This run uses the IHP SG13G2 PDK with a modified .lib file. The gates' delay, capacitance and power values were changed, so the results differ from those of the original IHP SG13G2. The other PDK files (.lef, .gds, wire RC) are unchanged.

$ cat config.mk
export PLATFORM = ihp-sg13g2
export DESIGN_NAME = rom_sequencer_flat
export DESIGN_NICKNAME = d
export VERILOG_FILES = /design/src/rtl/rom_sequencer_if.sv /design/src/rtl/rom_sequencer.sv /design/src/flat_wrapper.sv
export SDC_FILE = /design/constraint.sdc
export NUM_CORES = 1
export LEC_CHECK = 0
export ABC_CLOCK_PERIOD_IN_PS = 800
export BUFFER_PORTS_ARGS = -buffer_cell sg13g2_buf_2
export CAP_MARGIN = 40
export CORE_MARGIN = 20
export CORE_UTILIZATION = 55
export CTS_CLUSTER_DIAMETER = 60
export DETAILED_ROUTE_END_ITERATION = 12
export HOLD_SLACK_MARGIN = 0.02
export LIB_FILES = /design/modified/sg13g2_stdcell_typ_1p20V_25C.lib
export PLACE_DENSITY = 0.8
export SYNTH_ARGS = -nofsm -noshare
export SYNTH_HDL_FRONTEND = slang
export SYNTH_SLANG_ARGS = --single-unit
$ cat constraint.sdc
create_clock -name clk -period 0.8 [get_ports clk]
set_input_delay 0.12 -clock clk [delete_from_list [all_inputs] [get_ports clk]]
set_output_delay 0.12 -clock clk [all_outputs]
set_load 0.05 [all_outputs]
$ cat src/rtl/rom_sequencer_if.sv
`default_nettype none
// ============================================================================
// Module   : rom_sequencer_if
// Purpose  : Bundles the start control, the ROM address/data pair and the
//            status outputs of rom_sequencer. The master side is the
//            sequencer. The slave side is the ROM plus its controller.
// Revision : 1.0 - initial release
// ============================================================================
interface rom_sequencer_if #(
    parameter int ACC_W = 4
);
    logic             start;
    logic             a1;
    logic             a0;
    logic             o1;
    logic             o0;
    logic [ACC_W-1:0] acc;
    logic             ovf;
    logic [7:0]       icount;
    logic             busy;
    logic             halted;
    logic             err;

    modport master (
        input  start, o1, o0,
        output a1, a0, acc, ovf, icount, busy, halted, err
    );

    modport slave (
        output start, o1, o0,
        input  a1, a0, acc, ovf, icount, busy, halted, err
    );
endinterface
`default_nettype wire

$ cat src/rtl/rom_sequencer.sv
`default_nettype none
// ============================================================================
// Module   : rom_sequencer
// Purpose  : Fetch/execute controller for a 4-word, 2-bit instruction ROM.
//            It executes INC (00), JNO (01) and HLT (10). Opcode 11 halts the
//            sequencer and sets a sticky error flag. ACC_W must be >= 2.
// Revision : 1.0 - initial release
// ============================================================================
module rom_sequencer #(
    parameter int ACC_W = 4
) (
    input  wire logic       clk,
    input  wire logic       rst,
    rom_sequencer_if.master bus
);

    typedef enum logic [2:0] {
        S_IDLE  = 3'd0,
        S_FETCH = 3'd1,
        S_EXEC  = 3'd2,
        S_OPER  = 3'd3,
        S_HALT  = 3'd4
    } state_t;

    localparam logic [1:0] c_OP_INC     = 2'b00;
    localparam logic [1:0] c_OP_JNO     = 2'b01;
    localparam logic [1:0] c_OP_HLT     = 2'b10;
    localparam logic [7:0] c_ICOUNT_MAX = 8'hFF;

    state_t           r_state;
    state_t           w_state_nxt;
    logic [1:0]       r_pc;
    logic [1:0]       w_pc_nxt;
    logic [1:0]       r_ir;
    logic [1:0]       w_ir_nxt;
    logic [ACC_W-1:0] r_acc;
    logic [ACC_W-1:0] w_acc_nxt;
    logic             r_ovf;
    logic             w_ovf_nxt;
    logic [7:0]       r_icount;
    logic [7:0]       w_icount_nxt;
    logic             r_err;
    logic             w_err_nxt;

    logic             w_retire;
    logic [1:0]       w_addr;
    logic [1:0]       w_rom_word;
    logic [ACC_W:0]   w_inc_sum;

    assign w_rom_word = {bus.o1, bus.o0};

    // The increment is one bit wider than acc so that its carry-out becomes ovf.
    assign w_inc_sum  = {1'b0, r_acc} + {{ACC_W{1'b0}}, 1'b1};

    // Address mux: OPER reads the operand word that follows the JNO opcode.
    always_comb begin
        w_addr = r_pc;
        if (r_state == S_OPER) begin
            w_addr = r_pc + 2'd1;
        end
    end

    // Next-state logic and register updates for every state of the fetch/execute loop.
    always_comb begin
        w_state_nxt  = r_state;
        w_pc_nxt     = r_pc;
        w_ir_nxt     = r_ir;
        w_acc_nxt    = r_acc;
        w_ovf_nxt    = r_ovf;
        w_err_nxt    = r_err;
        w_icount_nxt = r_icount;
        w_retire     = 1'b0;

        unique case (r_state)
            S_IDLE, S_HALT: begin
                if (bus.start) begin
                    w_pc_nxt     = 2'd0;
                    w_acc_nxt    = '0;
                    w_ovf_nxt    = 1'b0;
                    w_icount_nxt = 8'd0;
                    w_err_nxt    = 1'b0;
                    w_state_nxt  = S_FETCH;
                end
            end
            S_FETCH: begin
                w_ir_nxt    = w_rom_word;
                w_state_nxt = S_EXEC;
            end
            S_EXEC: begin
                unique case (r_ir)
                    c_OP_INC: begin
                        {w_ovf_nxt, w_acc_nxt} = w_inc_sum;
                        w_pc_nxt    = r_pc + 2'd1;
                        w_retire    = 1'b1;
                        w_state_nxt = S_FETCH;
                    end
                    c_OP_JNO: begin
                        if (r_ovf) begin
                            // The jump is not taken, so the operand word is skipped.
                            w_pc_nxt    = r_pc + 2'd2;
                            w_retire    = 1'b1;
                            w_state_nxt = S_FETCH;
                        end else begin
                            // The jump is taken. The instruction retires in OPER.
                            w_state_nxt = S_OPER;
                        end
                    end
                    c_OP_HLT: begin
                        w_retire    = 1'b1;
                        w_state_nxt = S_HALT;
                    end
                    default: begin
                        w_err_nxt   = 1'b1;
                        w_retire    = 1'b1;
                        w_state_nxt = S_HALT;
                    end
                endcase
            end
            S_OPER: begin
                w_pc_nxt    = w_rom_word;
                w_retire    = 1'b1;
                w_state_nxt = S_FETCH;
            end
            default: begin
                w_state_nxt = S_IDLE;
            end
        endcase

        if (w_retire && (r_icount != c_ICOUNT_MAX)) begin
            w_icount_nxt = r_icount + 8'd1;
        end
    end

    // State register with asynchronous reset.
    always_ff @(posedge clk or posedge rst) begin
        if (rst) begin
            r_state <= S_IDLE;
        end else begin
            r_state <= w_state_nxt;
        end
    end

    // Datapath registers: pc, ir, accumulator, flags and retired-instruction count.
    always_ff @(posedge clk or posedge rst) begin
        if (rst) begin
            r_pc     <= 2'd0;
            r_ir     <= 2'b00;
            r_acc    <= '0;
            r_ovf    <= 1'b0;
            r_icount <= 8'd0;
            r_err    <= 1'b0;
        end else begin
            r_pc     <= w_pc_nxt;
            r_ir     <= w_ir_nxt;
            r_acc    <= w_acc_nxt;
            r_ovf    <= w_ovf_nxt;
            r_icount <= w_icount_nxt;
            r_err    <= w_err_nxt;
        end
    end

    assign bus.a1     = w_addr[1];
    assign bus.a0     = w_addr[0];
    assign bus.acc    = r_acc;
    assign bus.ovf    = r_ovf;
    assign bus.icount = r_icount;
    assign bus.err    = r_err;
    assign bus.busy   = (r_state == S_FETCH) || (r_state == S_EXEC) || (r_state == S_OPER);
    assign bus.halted = (r_state == S_HALT);

endmodule
`default_nettype wire
$ cat src/flat_wrapper.sv
// flat-port wrapper written by rule: the top's interface ports become plain ports
module rom_sequencer_flat 
#(
    parameter int ACC_W = 4
)
  (clk, rst, bus_start, bus_o1, bus_o0, bus_a1, bus_a0, bus_acc, bus_ovf, bus_icount, bus_busy, bus_halted, bus_err);
  rom_sequencer_if #(.ACC_W(ACC_W)) bus_i ();
  input  wire logic clk;
  input  wire logic rst;
  input wire logic [$bits(bus_i.start)-1:0] bus_start;
  input wire logic [$bits(bus_i.o1)-1:0] bus_o1;
  input wire logic [$bits(bus_i.o0)-1:0] bus_o0;
  output wire logic [$bits(bus_i.a1)-1:0] bus_a1;
  output wire logic [$bits(bus_i.a0)-1:0] bus_a0;
  output wire logic [$bits(bus_i.acc)-1:0] bus_acc;
  output wire logic [$bits(bus_i.ovf)-1:0] bus_ovf;
  output wire logic [$bits(bus_i.icount)-1:0] bus_icount;
  output wire logic [$bits(bus_i.busy)-1:0] bus_busy;
  output wire logic [$bits(bus_i.halted)-1:0] bus_halted;
  output wire logic [$bits(bus_i.err)-1:0] bus_err;
  assign bus_i.start = bus_start;
  assign bus_i.o1 = bus_o1;
  assign bus_i.o0 = bus_o0;
  assign bus_a1 = bus_i.a1;
  assign bus_a0 = bus_i.a0;
  assign bus_acc = bus_i.acc;
  assign bus_ovf = bus_i.ovf;
  assign bus_icount = bus_i.icount;
  assign bus_busy = bus_i.busy;
  assign bus_halted = bus_i.halted;
  assign bus_err = bus_i.err;
  rom_sequencer #(.ACC_W(ACC_W)) u_core (.clk(clk), .rst(rst), .bus(bus_i));
endmodule
$ cat ihp-sg13g2_excerpts/config.mk
# Excerpt of ihp-sg13g2/config.mk
# The design's config.mk overrides what is set with ?=.
export DONT_USE_CELLS += \
sg13g2_lgcp_1 \
sg13g2_sighold \
sg13g2_slgcp_1 \
sg13g2_dfrbp_2
export MIN_ROUTING_LAYER    ?= Metal2
export MAX_ROUTING_LAYER    ?= Metal5
$ cat ihp-sg13g2_excerpts/tech.lef
# Excerpt of ihp-sg13g2/lef/sg13g2_tech.lef
LAYER Metal2
  TYPE ROUTING ;
  DIRECTION VERTICAL ;
  PITCH 0.48 ;
  WIDTH 0.20 ;
END Metal2
LAYER Metal3
  TYPE ROUTING ;
  DIRECTION HORIZONTAL ;
  PITCH 0.42 ;
  WIDTH 0.20 ;
END Metal3
LAYER Metal4
  TYPE ROUTING ;
  DIRECTION VERTICAL ;
  PITCH 0.48 ;
  WIDTH 0.20 ;
END Metal4
LAYER Metal5
  TYPE ROUTING ;
  DIRECTION HORIZONTAL ;
  PITCH 0.42 ;
  WIDTH 0.20 ;
END Metal5
# Excerpt of ihp-sg13g2/lef/sg13g2_stdcell.lef
SITE CoreSite
  CLASS CORE ;
  SIZE 0.48 BY 3.78 ;
END CoreSite
$ cat ihp-sg13g2_excerpts/setRC.tcl
# Excerpt of ihp-sg13g2/setRC.tcl
# kohm/um and pF/um, for estimates until the routed wires are extracted.
set_layer_rc -layer Metal2 -resistance 2.53519E-03 -capacitance 1.69121E-04
set_layer_rc -layer Metal3 -resistance 1.54329E-03 -capacitance 1.82832E-04
set_layer_rc -layer Metal4 -resistance 6.31424E-04 -capacitance 1.66454E-04
set_layer_rc -layer Metal5 -resistance 6.84051E-04 -capacitance 8.57431E-05
set_wire_rc -signal -resistance 2.07259E-03 -capacitance 1.73072E-04
set_wire_rc -clock -resistance 2.48603E-03 -capacitance 1.44812E-04
$ cat ihp-sg13g2_excerpts/modified/cells.lib
/* modified .lib: these are not the original PDK's values */
/* Excerpt of the modified library that the flow read. It holds, for a selection of cell families,
   the type with the most instances after synthesis (run 1). It also covers part of the worst setup
   path after layout (run 1). Some of that path's arcs have their delay table, with only the index
   points near the path's slews and loads. The other tables are samples, cut to their first index
   points. Everything else is left out. */
/* /design/modified/sg13g2_stdcell_typ_1p20V_25C.lib (modified) */
library (sg13g2_stdcell_typ_1p20V_25C) {
  delay_model : table_lookup;
  capacitive_load_unit (1,pf);
  leakage_power_unit : "1pW";
  time_unit : "1ns";
  voltage_unit : "1V";
  nom_voltage : 1.2;
  power_lut_template (POWER_7x7ds1) {
    variable_1 : input_transition_time;
    variable_2 : total_output_net_capacitance;
  }
  lu_table_template (TIMING_DELAY_7x7ds1) {
    variable_1 : input_net_transition;
    variable_2 : total_output_net_capacitance;
  }
  power_lut_template (passive_POWER_7x1ds1) {
    variable_1 : input_transition_time;
  }
  cell (sg13g2_a21oi_1) {
    area : 9.072;
    cell_leakage_power : 115.622;
    pin (Y) {
      direction : "output";
      function : "!((A1*A2)+B1)";
      timing () {
        related_pin : "A1";
        timing_sense : negative_unate;
        timing_type : combinational;
        cell_rise (TIMING_DELAY_7x7ds1) {
          index_1 ("0.0186, 0.0966, 0.174");
          index_2 ("0.001, 0.0234, 0.039");
          values ( \
            "0.0356518, 0.135814, 0.204239", \
            "0.0552123, 0.160483, 0.22923", \
            "0.0659198, 0.181224, 0.250846" \
          );
        }
      }
    }
    pin (A1) {
      direction : "input";
      capacitance : 0.00253169;
      rise_capacitance : 0.00250817;
      fall_capacitance : 0.00255521;
    }
    pin (A2) {
      direction : "input";
      capacitance : 0.00256157;
      rise_capacitance : 0.00260049;
      fall_capacitance : 0.00252265;
    }
    pin (B1) {
      direction : "input";
      capacitance : 0.00241776;
      rise_capacitance : 0.00247699;
      fall_capacitance : 0.00235854;
    }
  }
  cell (sg13g2_and2_1) {
    area : 9.072;
    cell_leakage_power : 162.38;
    pin (X) {
      direction : "output";
      function : "(A*B)";
      timing () {
        related_pin : "A";
        timing_sense : positive_unate;
        timing_type : combinational;
        cell_rise (TIMING_DELAY_7x7ds1) {
          index_1 ("0.0186, 0.0966");
          index_2 ("0.001, 0.0234, 0.039");
          values ( \
            "0.0457453, 0.0932066, 0.123362", \
            "0.0679562, 0.116089, 0.146192" \
          );
        }
      }
    }
    pin (A) {
      direction : "input";
      capacitance : 0.00254256;
      rise_capacitance : 0.00254437;
      fall_capacitance : 0.00254074;
    }
    pin (B) {
      direction : "input";
      capacitance : 0.00253612;
      rise_capacitance : 0.0025895;
      fall_capacitance : 0.00248274;
    }
  }
  cell (sg13g2_buf_4) {
    area : 14.5152;
    cell_leakage_power : 330.607;
    pin (X) {
      direction : "output";
      function : "A";
    }
    pin (A) {
      direction : "input";
      capacitance : 0.00318385;
      rise_capacitance : 0.00331891;
      fall_capacitance : 0.00304879;
    }
  }
  cell (sg13g2_buf_8) {
    area : 23.5872;
    pin (X) {
      direction : "output";
      function : "A";
      timing () {
        related_pin : "A";
        timing_sense : positive_unate;
        timing_type : combinational;
        cell_rise (TIMING_DELAY_7x7ds1) {
          index_1 ("0.0186, 0.0966");
          index_2 ("0.001, 0.1872, 0.312");
          values ( \
            "0.0340809, 0.0785137, 0.105273", \
            "0.0571439, 0.102294, 0.128962" \
          );
        }
      }
    }
    pin (A) {
      direction : "input";
      capacitance : 0.00736657;
      rise_capacitance : 0.00748961;
      fall_capacitance : 0.00724354;
    }
  }
  cell (sg13g2_dfrbpq_1) {
    area : 48.9888;
    cell_leakage_power : 643.25;
    pin (Q) {
      direction : "output";
      function : "IQ";
    }
    pin (CLK) {
      direction : "input";
      capacitance : 0.00246502;
      rise_capacitance : 0.00264272;
      fall_capacitance : 0.00225769;
      internal_power () {
        rise_power (passive_POWER_7x1ds1) {
          index_1 ("0.0186, 0.0966, 0.174");
          values ( \
            "0.0135876, 0.0131124, 0.0131449" \
          );
        }
      }
    }
    pin (D) {
      direction : "input";
      capacitance : 0.00126346;
      rise_capacitance : 0.00125448;
      fall_capacitance : 0.00127245;
    }
    pin (RESET_B) {
      direction : "input";
      capacitance : 0.00452713;
      rise_capacitance : 0.00453597;
      fall_capacitance : 0.00451976;
    }
    ff (IQ,IQN) {
      clear : "RESET_B'";
      clocked_on : "CLK";
      next_state : "D";
    }
  }
  cell (sg13g2_dfrbpq_2) {
    area : 50.8032;
    pin (Q) {
      direction : "output";
      function : "IQ";
      timing () {
        related_pin : "CLK";
        timing_sense : non_unate;
        timing_type : rising_edge;
        cell_rise (TIMING_DELAY_7x7ds1) {
          index_1 ("0.0186, 0.0966");
          index_2 ("0.001, 0.0468, 0.078");
          values ( \
            "0.159105, 0.227283, 0.268664", \
            "0.194777, 0.262946, 0.304295" \
          );
        }
      }
    }
    pin (CLK) {
      direction : "input";
      capacitance : 0.00247336;
      rise_capacitance : 0.00265137;
      fall_capacitance : 0.00226568;
    }
    pin (D) {
      direction : "input";
      capacitance : 0.00126672;
      rise_capacitance : 0.00125786;
      fall_capacitance : 0.00127558;
    }
    pin (RESET_B) {
      direction : "input";
      capacitance : 0.00456634;
      rise_capacitance : 0.00457556;
      fall_capacitance : 0.00455866;
    }
    ff (IQ,IQN) {
      clear : "RESET_B'";
      clocked_on : "CLK";
      next_state : "D";
    }
  }
  cell (sg13g2_inv_1) {
    area : 5.4432;
    cell_leakage_power : 71.1936;
    pin (Y) {
      direction : "output";
      function : "!(A)";
      timing () {
        related_pin : "A";
        timing_sense : negative_unate;
        timing_type : combinational;
        cell_rise (TIMING_DELAY_7x7ds1) {
          index_1 ("0.0186, 0.0966");
          index_2 ("0.001, 0.0234");
          values ( \
            "0.0115162, 0.0475423", \
            "0.0223067, 0.0713322" \
          );
        }
      }
    }
    pin (A) {
      direction : "input";
      capacitance : 0.00209324;
      rise_capacitance : 0.00213102;
      fall_capacitance : 0.00205547;
    }
  }
  cell (sg13g2_mux2_1) {
    area : 18.144;
    cell_leakage_power : 381.825;
    pin (X) {
      direction : "output";
      function : "(!S*A0)+(S*A1)";
      timing () {
        related_pin : "A0";
        timing_sense : positive_unate;
        timing_type : combinational;
        cell_rise (TIMING_DELAY_7x7ds1) {
          index_1 ("0.0186, 0.0966, 0.174");
          index_2 ("0.001, 0.0234, 0.039");
          values ( \
            "0.0575442, 0.108982, 0.141314", \
            "0.0834113, 0.135091, 0.167494", \
            "0.101014, 0.153344, 0.185851" \
          );
        }
      }
    }
    pin (A0) {
      direction : "input";
      capacitance : 0.00261372;
      rise_capacitance : 0.00265363;
      fall_capacitance : 0.0025738;
    }
    pin (A1) {
      direction : "input";
      capacitance : 0.00271153;
      rise_capacitance : 0.00275129;
      fall_capacitance : 0.00267178;
    }
    pin (S) {
      direction : "input";
      capacitance : 0.00474729;
      rise_capacitance : 0.00479079;
      fall_capacitance : 0.00470379;
    }
  }
  cell (sg13g2_nand3_1) {
    area : 9.072;
    cell_leakage_power : 172.626;
    pin (Y) {
      direction : "output";
      function : "!(A*B*C)";
      timing () {
        related_pin : "A";
        timing_sense : negative_unate;
        timing_type : combinational;
        cell_fall (TIMING_DELAY_7x7ds1) {
          index_1 ("0.0186, 0.0966");
          index_2 ("0.001, 0.0234, 0.039");
          values ( \
            "0.0333865, 0.136985, 0.207713", \
            "0.0527597, 0.164982, 0.236112" \
          );
        }
      }
      internal_power () {
        related_pin : "C";
        rise_power (POWER_7x7ds1) {
          index_1 ("0.0186, 0.0966");
          index_2 ("0.001, 0.0234, 0.039");
          values ( \
            "0.00330629, 0.00332304, 0.00326735", \
            "0.00300782, 0.00317305, 0.0031649" \
          );
        }
      }
    }
    pin (A) {
      direction : "input";
      capacitance : 0.00262059;
      rise_capacitance : 0.00265332;
      fall_capacitance : 0.00258786;
    }
    pin (B) {
      direction : "input";
      capacitance : 0.00273864;
      rise_capacitance : 0.00283457;
      fall_capacitance : 0.0026427;
    }
    pin (C) {
      direction : "input";
      capacitance : 0.00271104;
      rise_capacitance : 0.00282123;
      fall_capacitance : 0.00260086;
    }
  }
  cell (sg13g2_nor2_1) {
    area : 7.2576;
    cell_leakage_power : 165.018;
    pin (Y) {
      direction : "output";
      function : "!(A+B)";
    }
    pin (A) {
      direction : "input";
      capacitance : 0.00231092;
      rise_capacitance : 0.00228926;
      fall_capacitance : 0.00233258;
    }
    pin (B) {
      direction : "input";
      capacitance : 0.00221849;
      rise_capacitance : 0.00227451;
      fall_capacitance : 0.00216246;
    }
  }
  cell (sg13g2_nor2b_2) {
    area : 12.7008;
    pin (Y) {
      direction : "output";
      function : "!(A+!B_N)";
      timing () {
        related_pin : "B_N";
        timing_sense : positive_unate;
        timing_type : combinational;
        cell_rise (TIMING_DELAY_7x7ds1) {
          index_1 ("0.0186, 0.0966, 0.174");
          index_2 ("0.001, 0.0468");
          values ( \
            "0.064417, 0.175465", \
            "0.0955989, 0.206744", \
            "0.116301, 0.228096" \
          );
        }
      }
    }
    pin (A) {
      direction : "input";
      capacitance : 0.00431045;
      rise_capacitance : 0.00442926;
      fall_capacitance : 0.00419165;
    }
    pin (B_N) {
      direction : "input";
      capacitance : 0.00203716;
      rise_capacitance : 0.00207102;
      fall_capacitance : 0.0020033;
    }
  }
  cell (sg13g2_o21ai_1) {
    area : 9.072;
    cell_leakage_power : 198.825;
    pin (Y) {
      direction : "output";
      function : "!((A1+A2)*B1)";
      timing () {
        related_pin : "A1";
        timing_sense : negative_unate;
        timing_type : combinational;
        cell_rise (TIMING_DELAY_7x7ds1) {
          index_1 ("0.0186, 0.0966");
          index_2 ("0.001, 0.0234");
          values ( \
            "0.0528048, 0.176665", \
            "0.0753252, 0.202265" \
          );
        }
      }
      internal_power () {
        related_pin : "B1";
        rise_power (POWER_7x7ds1) {
          index_1 ("0.0186, 0.0966");
          index_2 ("0.001, 0.0234");
          values ( \
            "0.00144996, 0.00188966", \
            "0.00131865, 0.00168758" \
          );
        }
      }
    }
    pin (A1) {
      direction : "input";
      capacitance : 0.00286582;
      rise_capacitance : 0.00294455;
      fall_capacitance : 0.00278708;
    }
    pin (A2) {
      direction : "input";
      capacitance : 0.00283951;
      rise_capacitance : 0.00299841;
      fall_capacitance : 0.00268061;
    }
    pin (B1) {
      direction : "input";
      capacitance : 0.00272819;
      rise_capacitance : 0.00280468;
      fall_capacitance : 0.00265169;
    }
  }
  cell (sg13g2_or2_1) {
    area : 9.072;
    cell_leakage_power : 136.725;
    pin (X) {
      direction : "output";
      function : "(A+B)";
      timing () {
        related_pin : "A";
        timing_sense : positive_unate;
        timing_type : combinational;
        cell_rise (TIMING_DELAY_7x7ds1) {
          index_1 ("0.0186, 0.0966");
          index_2 ("0.001, 0.0234, 0.039");
          values ( \
            "0.049039, 0.106437, 0.144223", \
            "0.0813714, 0.139224, 0.177057" \
          );
        }
      }
    }
    pin (A) {
      direction : "input";
      capacitance : 0.00214781;
      rise_capacitance : 0.00213959;
      fall_capacitance : 0.00215603;
    }
    pin (B) {
      direction : "input";
      capacitance : 0.00199849;
      rise_capacitance : 0.0020436;
      fall_capacitance : 0.00195338;
    }
  }
  cell (sg13g2_xnor2_1) {
    area : 14.5152;
    cell_leakage_power : 358.371;
    pin (Y) {
      direction : "output";
      function : "!(A^B)";
      timing () {
        related_pin : "A";
        timing_sense : non_unate;
        timing_type : combinational;
        cell_rise (TIMING_DELAY_7x7ds1) {
          index_1 ("0.0186, 0.0966");
          index_2 ("0.001, 0.0234");
          values ( \
            "0.0489565, 0.167773", \
            "0.073744, 0.196725" \
          );
        }
      }
    }
    pin (A) {
      direction : "input";
      capacitance : 0.00416012;
      rise_capacitance : 0.00418469;
      fall_capacitance : 0.00413556;
    }
    pin (B) {
      direction : "input";
      capacitance : 0.00376535;
      rise_capacitance : 0.00378111;
      fall_capacitance : 0.00374959;
    }
  }
}
Results with the modified .lib:
### Use of the excerpt's cells after synthesis (run 1)

Cells by type
* dfrbpq_1: count 21, area of all instances 1028.8 um2
* o21ai_1: count 17, area of all instances 154.2 um2
* nand3_1: count 13, area of all instances 117.9 um2
* inv_1: count 11, area of all instances 59.9 um2
* nor2_1: count 10, area of all instances 72.6 um2
* a21oi_1: count 8, area of all instances 72.6 um2
* and2_1: count 6, area of all instances 54.4 um2
* mux2_1: count 3, area of all instances 54.4 um2
* xnor2_1: count 2, area of all instances 29.0 um2
* nor2b_2: count 2, area of all instances 25.4 um2
* or2_1: count 2, area of all instances 18.1 um2
* buf_4: count 1, area of all instances 14.5 um2
* other types (17): count 45, area of all instances 473.4 um2
* total: count 141, area of all instances 2175.3 um2

### Cell delays on the worst setup path of the routed design (run 1)

Loads are pin plus wire capacitance. Wire resistance can move a delay away from a plain table lookup.

* path kind: flip-flop to output port
* clock arrival at the launching flip-flop: 0.1029 ns

Arcs
* dfrbpq_2: pins CLK -> Q, edge in and out rise -> rise, input wire delay 0.0000 ns, input transition 0.0316 ns, load 0.0091 pF, cell delay 0.1771 ns
* nor2b_2: pins B_N -> Y, edge in and out rise -> rise, input wire delay 0.0001 ns, input transition 0.0316 ns, load 0.0125 pF, cell delay 0.0975 ns
* buf_8: pins A -> X, edge in and out rise -> rise, input wire delay 0.0002 ns, input transition 0.0587 ns, load 0.0218 pF, cell delay 0.0509 ns
* nand3_1: pins A -> Y, edge in and out rise -> fall, input wire delay 0.0003 ns, input transition 0.0157 ns, load 0.0048 pF, cell delay 0.0503 ns
* xnor2_1: pins A -> Y, edge in and out fall -> rise, input wire delay 0.0000 ns, input transition 0.0513 ns, load 0.0045 pF, cell delay 0.0784 ns
* buf_4: pins A -> X, edge in and out rise -> rise, input wire delay 0.0000 ns, input transition 0.0665 ns, load 0.0522 pF, cell delay 0.0842 ns

* data arrival time: 0.6426 ns
* required time: 0.6800 ns
* path slack: 0.0374 ns

Results with the modified .lib:
==> results of run 1 <==
[power by group]
part | switching, W | internal [W]
Combinational | 0.00122 | 0.000835
Sequential | 0.000230 | 0.00235
Clock | 0.000218 | 0.000195
Total | 0.00167 | 0.00338
[logic make-up (layout without fill, tap and decap cells)]
kind of cell	Yosys count	after routing
xor gates and xnor gates	2	2
buffers and inverters	13	66
AOI/OAI and AO/OA	38	38
DFF	21	21
muxes	3	3
and+or+nand+nor	64	64
[worst max-delay path by stage]
stage	slack (ns)	start	endpoint
global placement	0.06	u_core.r_ir[0]$_DFFE_PP0P_	u_core.bus.icount[4]$_DFFE_PP0P_
floorplan	0.002	u_core.r_state[1]$_DFFE_PP0P_	bus_a1
finish	0.04	u_core.r_state[1]$_DFFE_PP0P_	bus_a1
global route	-0.004	u_core.r_state[1]$_DFFE_PP0P_	bus_halted
CTS	0.02	u_core.r_state[1]$_DFFE_PP0P_	bus_a1
detailed placement	0.05	u_core.r_ir[0]$_DFFE_PP0P_	u_core.bus.icount[4]$_DFFE_PP0P_
[synthesized netlist by cell type]
| cell type | number | area share |
|---|---|---|
| nor4_1 | 1 | 0.0050 |
| nand2_1 | 9 | 0.030 |
| a22oi_1 | 5 | 0.025 |
| and4_1 | 2 | 0.013 |
| buf_1 | 1 | 0.0033 |
| nor2_2 | 1 | 0.0050 |
| nand2b_1 | 4 | 0.017 |
| and3_1 | 2 | 0.012 |
| a21oi_2 | 1 | 0.0067 |
| xnor2_1 | 2 | 0.013 |
| nand4_1 | 3 | 0.015 |
| dfrbpq_1 | 21 | 0.47 |
| nand3_1 | 13 | 0.054 |
| mux2_1 | 3 | 0.025 |
| o21ai_1 | 17 | 0.071 |
| or2_1 | 2 | 0.0083 |
| and2_1 | 6 | 0.025 |
| nor2b_1 | 5 | 0.021 |
| a221oi_1 | 2 | 0.013 |
| nor2b_2 | 2 | 0.012 |
| nor2_1 | 10 | 0.033 |
| or3_1 | 1 | 0.0058 |
| nor3_1 | 1 | 0.0042 |
| buf_4 | 1 | 0.0067 |
| inv_1 | 11 | 0.028 |
| nand3b_1 | 1 | 0.0058 |
| nand2b_2 | 1 | 0.0067 |
| a21oi_1 | 8 | 0.033 |
| a21o_1 | 5 | 0.029 |
[cell type report]
class                      instances  area [µm²]
sequential                        21        1030
inverter                          11        59.9
clock buffer                       8        72.6
multi-input combinational        107        1080
fill                             164         885
timing repair buffer              47         405
[flip-flops by register name, summed over array words and instances, names as in the netlist]
name,cells
u_core.bus.acc,4
u_core.bus.err,1
u_core.bus.icount,8
u_core.bus.ovf,1
u_core.r_ir,2
u_core.r_pc,2
u_core.r_state,3
[what timing repair did]
item,in CTS,in global routing
gates cloned,0,0
setup buffers,1,10
hold endpoints to repair,0,0
endpoints found under the setup margin,2,12
resized for setup,2,8
hold buffers,0,0
pin swaps,0,1
[per-layer routing]
layer / vias up / wire (µm) / track usage
Metal3: 34 / 1960 / 0.0940
Metal5: - / 21 / 0
Metal1: 617 / - / -
Metal2: 536 / 2370 / 0.156
Metal4: 4 / 137 / 0
[stage by stage]
step                instances  utilization
finish                    194        0.750
global route              194        0.750
CTS                       184        0.719
detailed placement        175        0.694
global placement          175        0.694
floorplan                 141            -
[critical path, cell delays in order, from the launching register on]
cell and delay (ns):
dfrbpq_2 0.18, nor2b_2 0.10, buf_8 0.05, nand3_1 0.05
xnor2_1 0.08, buf_4 0.08
==> flow_summary.yaml, run 1 <==
power_and_ir_drop:
  total_power_w: 0.00505
  leakage_nw: 114
  ir_worst_vdd_mv: 10.0
  cellPowerDensity_nw_per_um2: 1900
sta:
  finalWorstPathRequiredPeriod_ns: 0.763
  slew_headroom: 0.947
  max_freq_mhz: 1310
  worst_pin_slew_ns: 0.133
  hold_viol: 0
  skew_ns: 0.00645
  hold_ws_ns: 0.152
  setup_ws_ns: 0.0374
  slew_violations: 0
  finalSetupTns_ns: 0
  setup_viol: 0
  drv_fanout: 0
  fin_crit_sh: 0.953
  rsz0062_at_grt: "true"
placement:
  dpl_worst_slack_ns: 0.0482
  placed_area_um2: 2460
  io_buffers: 22
  globalplace.congestion: 0.489
  dpl.hpwl_mm: 3.42
job:
  cap_violations: 0
layout:
  final_nets: 198
  finalInstanceArea_um2: 2650
  layout.cells.most_common_list: "buf_2, buf_1, dfrbpq_1"
  diodes: 0
  drive_gt1_frac: 0.222
  areaGrowthSynthToFinish_pct: 21.9
  final_common_cell: "buf_2"
synthesis:
  avgSynthCellArea_um2: 15.4
  synth_comb_area_leader: "simple AND/OR/NAND/NOR gates"
  ys_seq_elements: 21
  muxShareOfSynthArea: 0.0250
  synth-simple-area-share: 0.273
  synth_cell_types: 29
  syn_nets: 146
  synth_compound_area_frac: 0.178
  synthXorXnorAreaFrac: 0.0133
  syn-instance-count: 141
  syn_area_um2: 2180
  yosys_warnings: 1
  seq_area_frac_synth: 0.473
worst_setup_path:
  end_kind: "primary output"
  rrSetupSlack_ns: 0.05
  cp.required_ns: 0.68
  worst_r2r_startpoint: "u_core.r_state[1]$_DFFE_PP0P_"
  path_max_fanout: 5
  arrival_ns: 0.64
  rr_worst_depth: 5
  crit_path_start_kind: "register"
  crit_type: "register to primary output"
  worstReg2RegEnd: "u_core.r_pc[1]$_DFFE_PP0P_"
clock_tree:
  cts_buffers: 5
  clk_pin_slew_ns: 0.04
  ctsLongestPathBuffers: 2
  cts_sinks: 21
  cts_htree_levels: 2
  clockRootBuffer: "buf_2"
  clock_latency_ns: 0.11
  cts_tree: "built"
min_path:
  hold_path.startpoint: "bus_o0"
  worstHoldEndpoint: "u_core.r_ir[0]$_DFFE_PP0P_"
  whs_path_depth: 2
  holdCritPathClass: "input pin to register"
drt:
  wl_mm: 4.49
  antenna_left: 0
  vias_per_cell: 6.14
  first_pass_iters: 4
  first_iter_violations: 68
  drc: 0
  num_vias: 1191
  wl_per_cell_um: 23.1
floorplanning:
  core_area_um2: 3540
  dieArea_um2: 10600
  die_w_um: 103
  die_y_um: 103
  start_util: 0.615
  tap-cell-count: 0
  fp-row-count: 15
  io_pins: 23
global_routing:
  grtUsageTotal: 0.0605
  grt_max_degree: 9
  grt_pass1_wl_mm: 7.12
  grt_remaining_overflow: 0
  antenna_found_initial: 0
  grt_pass1_vias: 1169
status:
  status: "completed"
(Power assumes the default switching activity.)
==> run 2, diff against run 1 <==
- RECOVER_POWER: unset -> 100
Results with the modified .lib:
==> flow_summary.yaml, run 2 (synthesized netlist as in run 1, its figures left out) <==
power_and_ir_drop:
  leakage_nw: 114
  power.share.clock: 0.082
  pwr-share-comb: 0.403
  cellPowerDensity_nw_per_um2: 1910
  switchingPower_w: 0.00166
  ir_worst_vdd_mv: 10.0
  total_power_w: 0.00501
  power_frac_seq: 0.514
  intPower_w: 0.00335
  swShare: 0.332
worst_setup_path:
  path_buf_inv: 2
  crit_type: "register to primary output"
  rrSetupSlack_ns: 0.05
  cpMaxStageDelayCell: "dfrbpq_2"
  path_cells: "nor2b_2 > buf_8 > nand3_1 > xnor2_1 > buf_4"
  path_delay_family: "flip-flops"
  arrival_ns: 0.64
  worstReg2RegEnd: "u_core.r_pc[1]$_DFFE_PP0P_"
  cp.required_ns: 0.68
  path_max_fanout: 5
  worst_r2r_startpoint: "u_core.r_state[1]$_DFFE_PP0P_"
  crit_path_start_kind: "register"
  end_kind: "primary output"
  rr_worst_depth: 5
  slowest_delay_ns: 0.18
sta:
  setup_viol: 0
  drv_fanout: 0
  slew_headroom: 0.946
  skew_ns: 0.00669
  worst_pin_slew_ns: 0.136
  max_freq_mhz: 1320
  finalWorstPathRequiredPeriod_ns: 0.759
  slew_violations: 0
  rsz0062_at_grt: "true"
  fin_crit_sh: 0.948
  hold_viol: 0
  finalSetupTns_ns: 0
drt:
  first_pass_iters: 4
  vias_per_cell: 6.11
  metal2_length_mm: 2.38
  first_iter_violations: 65
  wl_per_cell_um: 23.1
  drc: 0
  antenna_left: 0
  wl_metal4_um: 125
  wl_metal3_mm: 1.97
  num_vias: 1186
  wl_mm: 4.49
clock_tree:
  clock_latency_ns: 0.11
  cts_buffers: 5
  clk_pin_slew_ns: 0.04
  cts_sinks: 21
  ctsHoldBuffers: 0
  cts_tree: "built"
  ctsLongestPathBuffers: 2
  cts_htree_levels: 2
  clockRootBuffer: "buf_2"
layout:
  instances_no_fill: 194
  diodes: 0
  layout.cells.most_common_list: "buf_1, buf_2, dfrbpq_1"
  final_common_cell: "buf_1"
  post-route-util: 0.744
  drive_gt1_frac: 0.160
  final_nets: 198
  largest_reg_flops: 8
  areaGrowthSynthToFinish_pct: 20.9
placement:
  dp.cells: 175
  globalplace.congestion: 0.489
  io_buffers: 22
  dpl.hpwl_mm: 3.42
global_routing:
  grt_remaining_overflow: 0
  grtUsageTotal: 0.0605
  grt_pass1_wl_mm: 7.12
  grt_pass1_vias: 1169
  grt_max_degree: 9
  antenna_found_initial: 0
min_path:
  worstHoldEndpoint: "u_core.r_ir[0]$_DFFE_PP0P_"
  whs_path_depth: 2
  holdCritPathClass: "input pin to register"
  hold_path.startpoint: "bus_o0"
floorplanning:
  start_util: 0.615
  die_y_um: 103
  io_pins: 23
  dieArea_um2: 10600
  tap-cell-count: 0
  die_w_um: 103
  core_area_um2: 3540
  fp-row-count: 15
job:
  cap_violations: 0
status:
  status: "completed"
-- run 2: cell count changes in the layout (fill, tap and decap cells not counted) --
cell / before / now
buf_1: 23 / 35
buf_2: 30 / 18
-- run 2: worst max-delay path by stage --
stage                                  start                               end  slack, ns  cells past startpoint
2_1_floorplan  u_core.r_state[1]$_DFFE_PP0P_                            bus_a1      0.002                      3
3_3_place_gp      u_core.r_ir[0]$_DFFE_PP0P_  u_core.bus.icount[4]$_DFFE_PP0P_       0.06                      5
3_5_place_dp      u_core.r_ir[0]$_DFFE_PP0P_  u_core.bus.icount[4]$_DFFE_PP0P_       0.05                      5
4_1_cts        u_core.r_state[1]$_DFFE_PP0P_                            bus_a1       0.02                      5
5_1_grt        u_core.r_state[1]$_DFFE_PP0P_                        bus_halted     -0.004                      4
6_report       u_core.r_state[1]$_DFFE_PP0P_                            bus_a1       0.04                      5
-- run 2: metal layers --
metal / global-route usage / vias up / part of all wire
Metal1: - / 617 / -
Metal2: 0.156 / 536 / 0.53
Metal3: 0.0940 / 31 / 0.44
Metal4: 0 / 2 / 0.028
Metal5: 0 / - / 0.0031
-- run 2: metrics by stage --
step	hold slack, ns	setup WS [ns]	instance area (µm²)
after floorplan	0.196	0.00154	2180
after global placement	0.235	0.0610	2460
after detailed placement	0.249	0.0482	2460
after CTS	0.148	0.0200	2540
after global routing	0.136	-0.00426	2630
final	0.152	0.0413	2630
-- run 2: final cells by class --
type,count,area (µm²)
clock buffers,8,72.6
fillers,168,907
flip-flops and latches,21,1030
multi-input cells,107,1080
inverters,11,59.9
repair buffers,47,383
-- run 2: power groups by stage --
stage               Combinational [W]  Clock, W  Sequential [W]
finish                        0.00202  0.000414         0.00258
global route                  0.00219  0.000457         0.00262
CTS                           0.00190  0.000416         0.00256
detailed placement            0.00186         0         0.00259
global placement              0.00181         0         0.00257
floorplan                     0.00105         0         0.00283
-- run 2: timing repair --
action	CTS	global route
setup buffers	1	10
gates resized for setup	2	8
pin swaps	0	1
endpoints found under the setup margin	2	12
-- run 2: worst reg2reg max path, stage delays in order (launching register included) --
cell	delay, ns
dfrbpq_2	0.17
buf_1	0.06
nor2_2	0.12
a22oi_1	0.10
a21o_1	0.09
a221oi_1	0.09
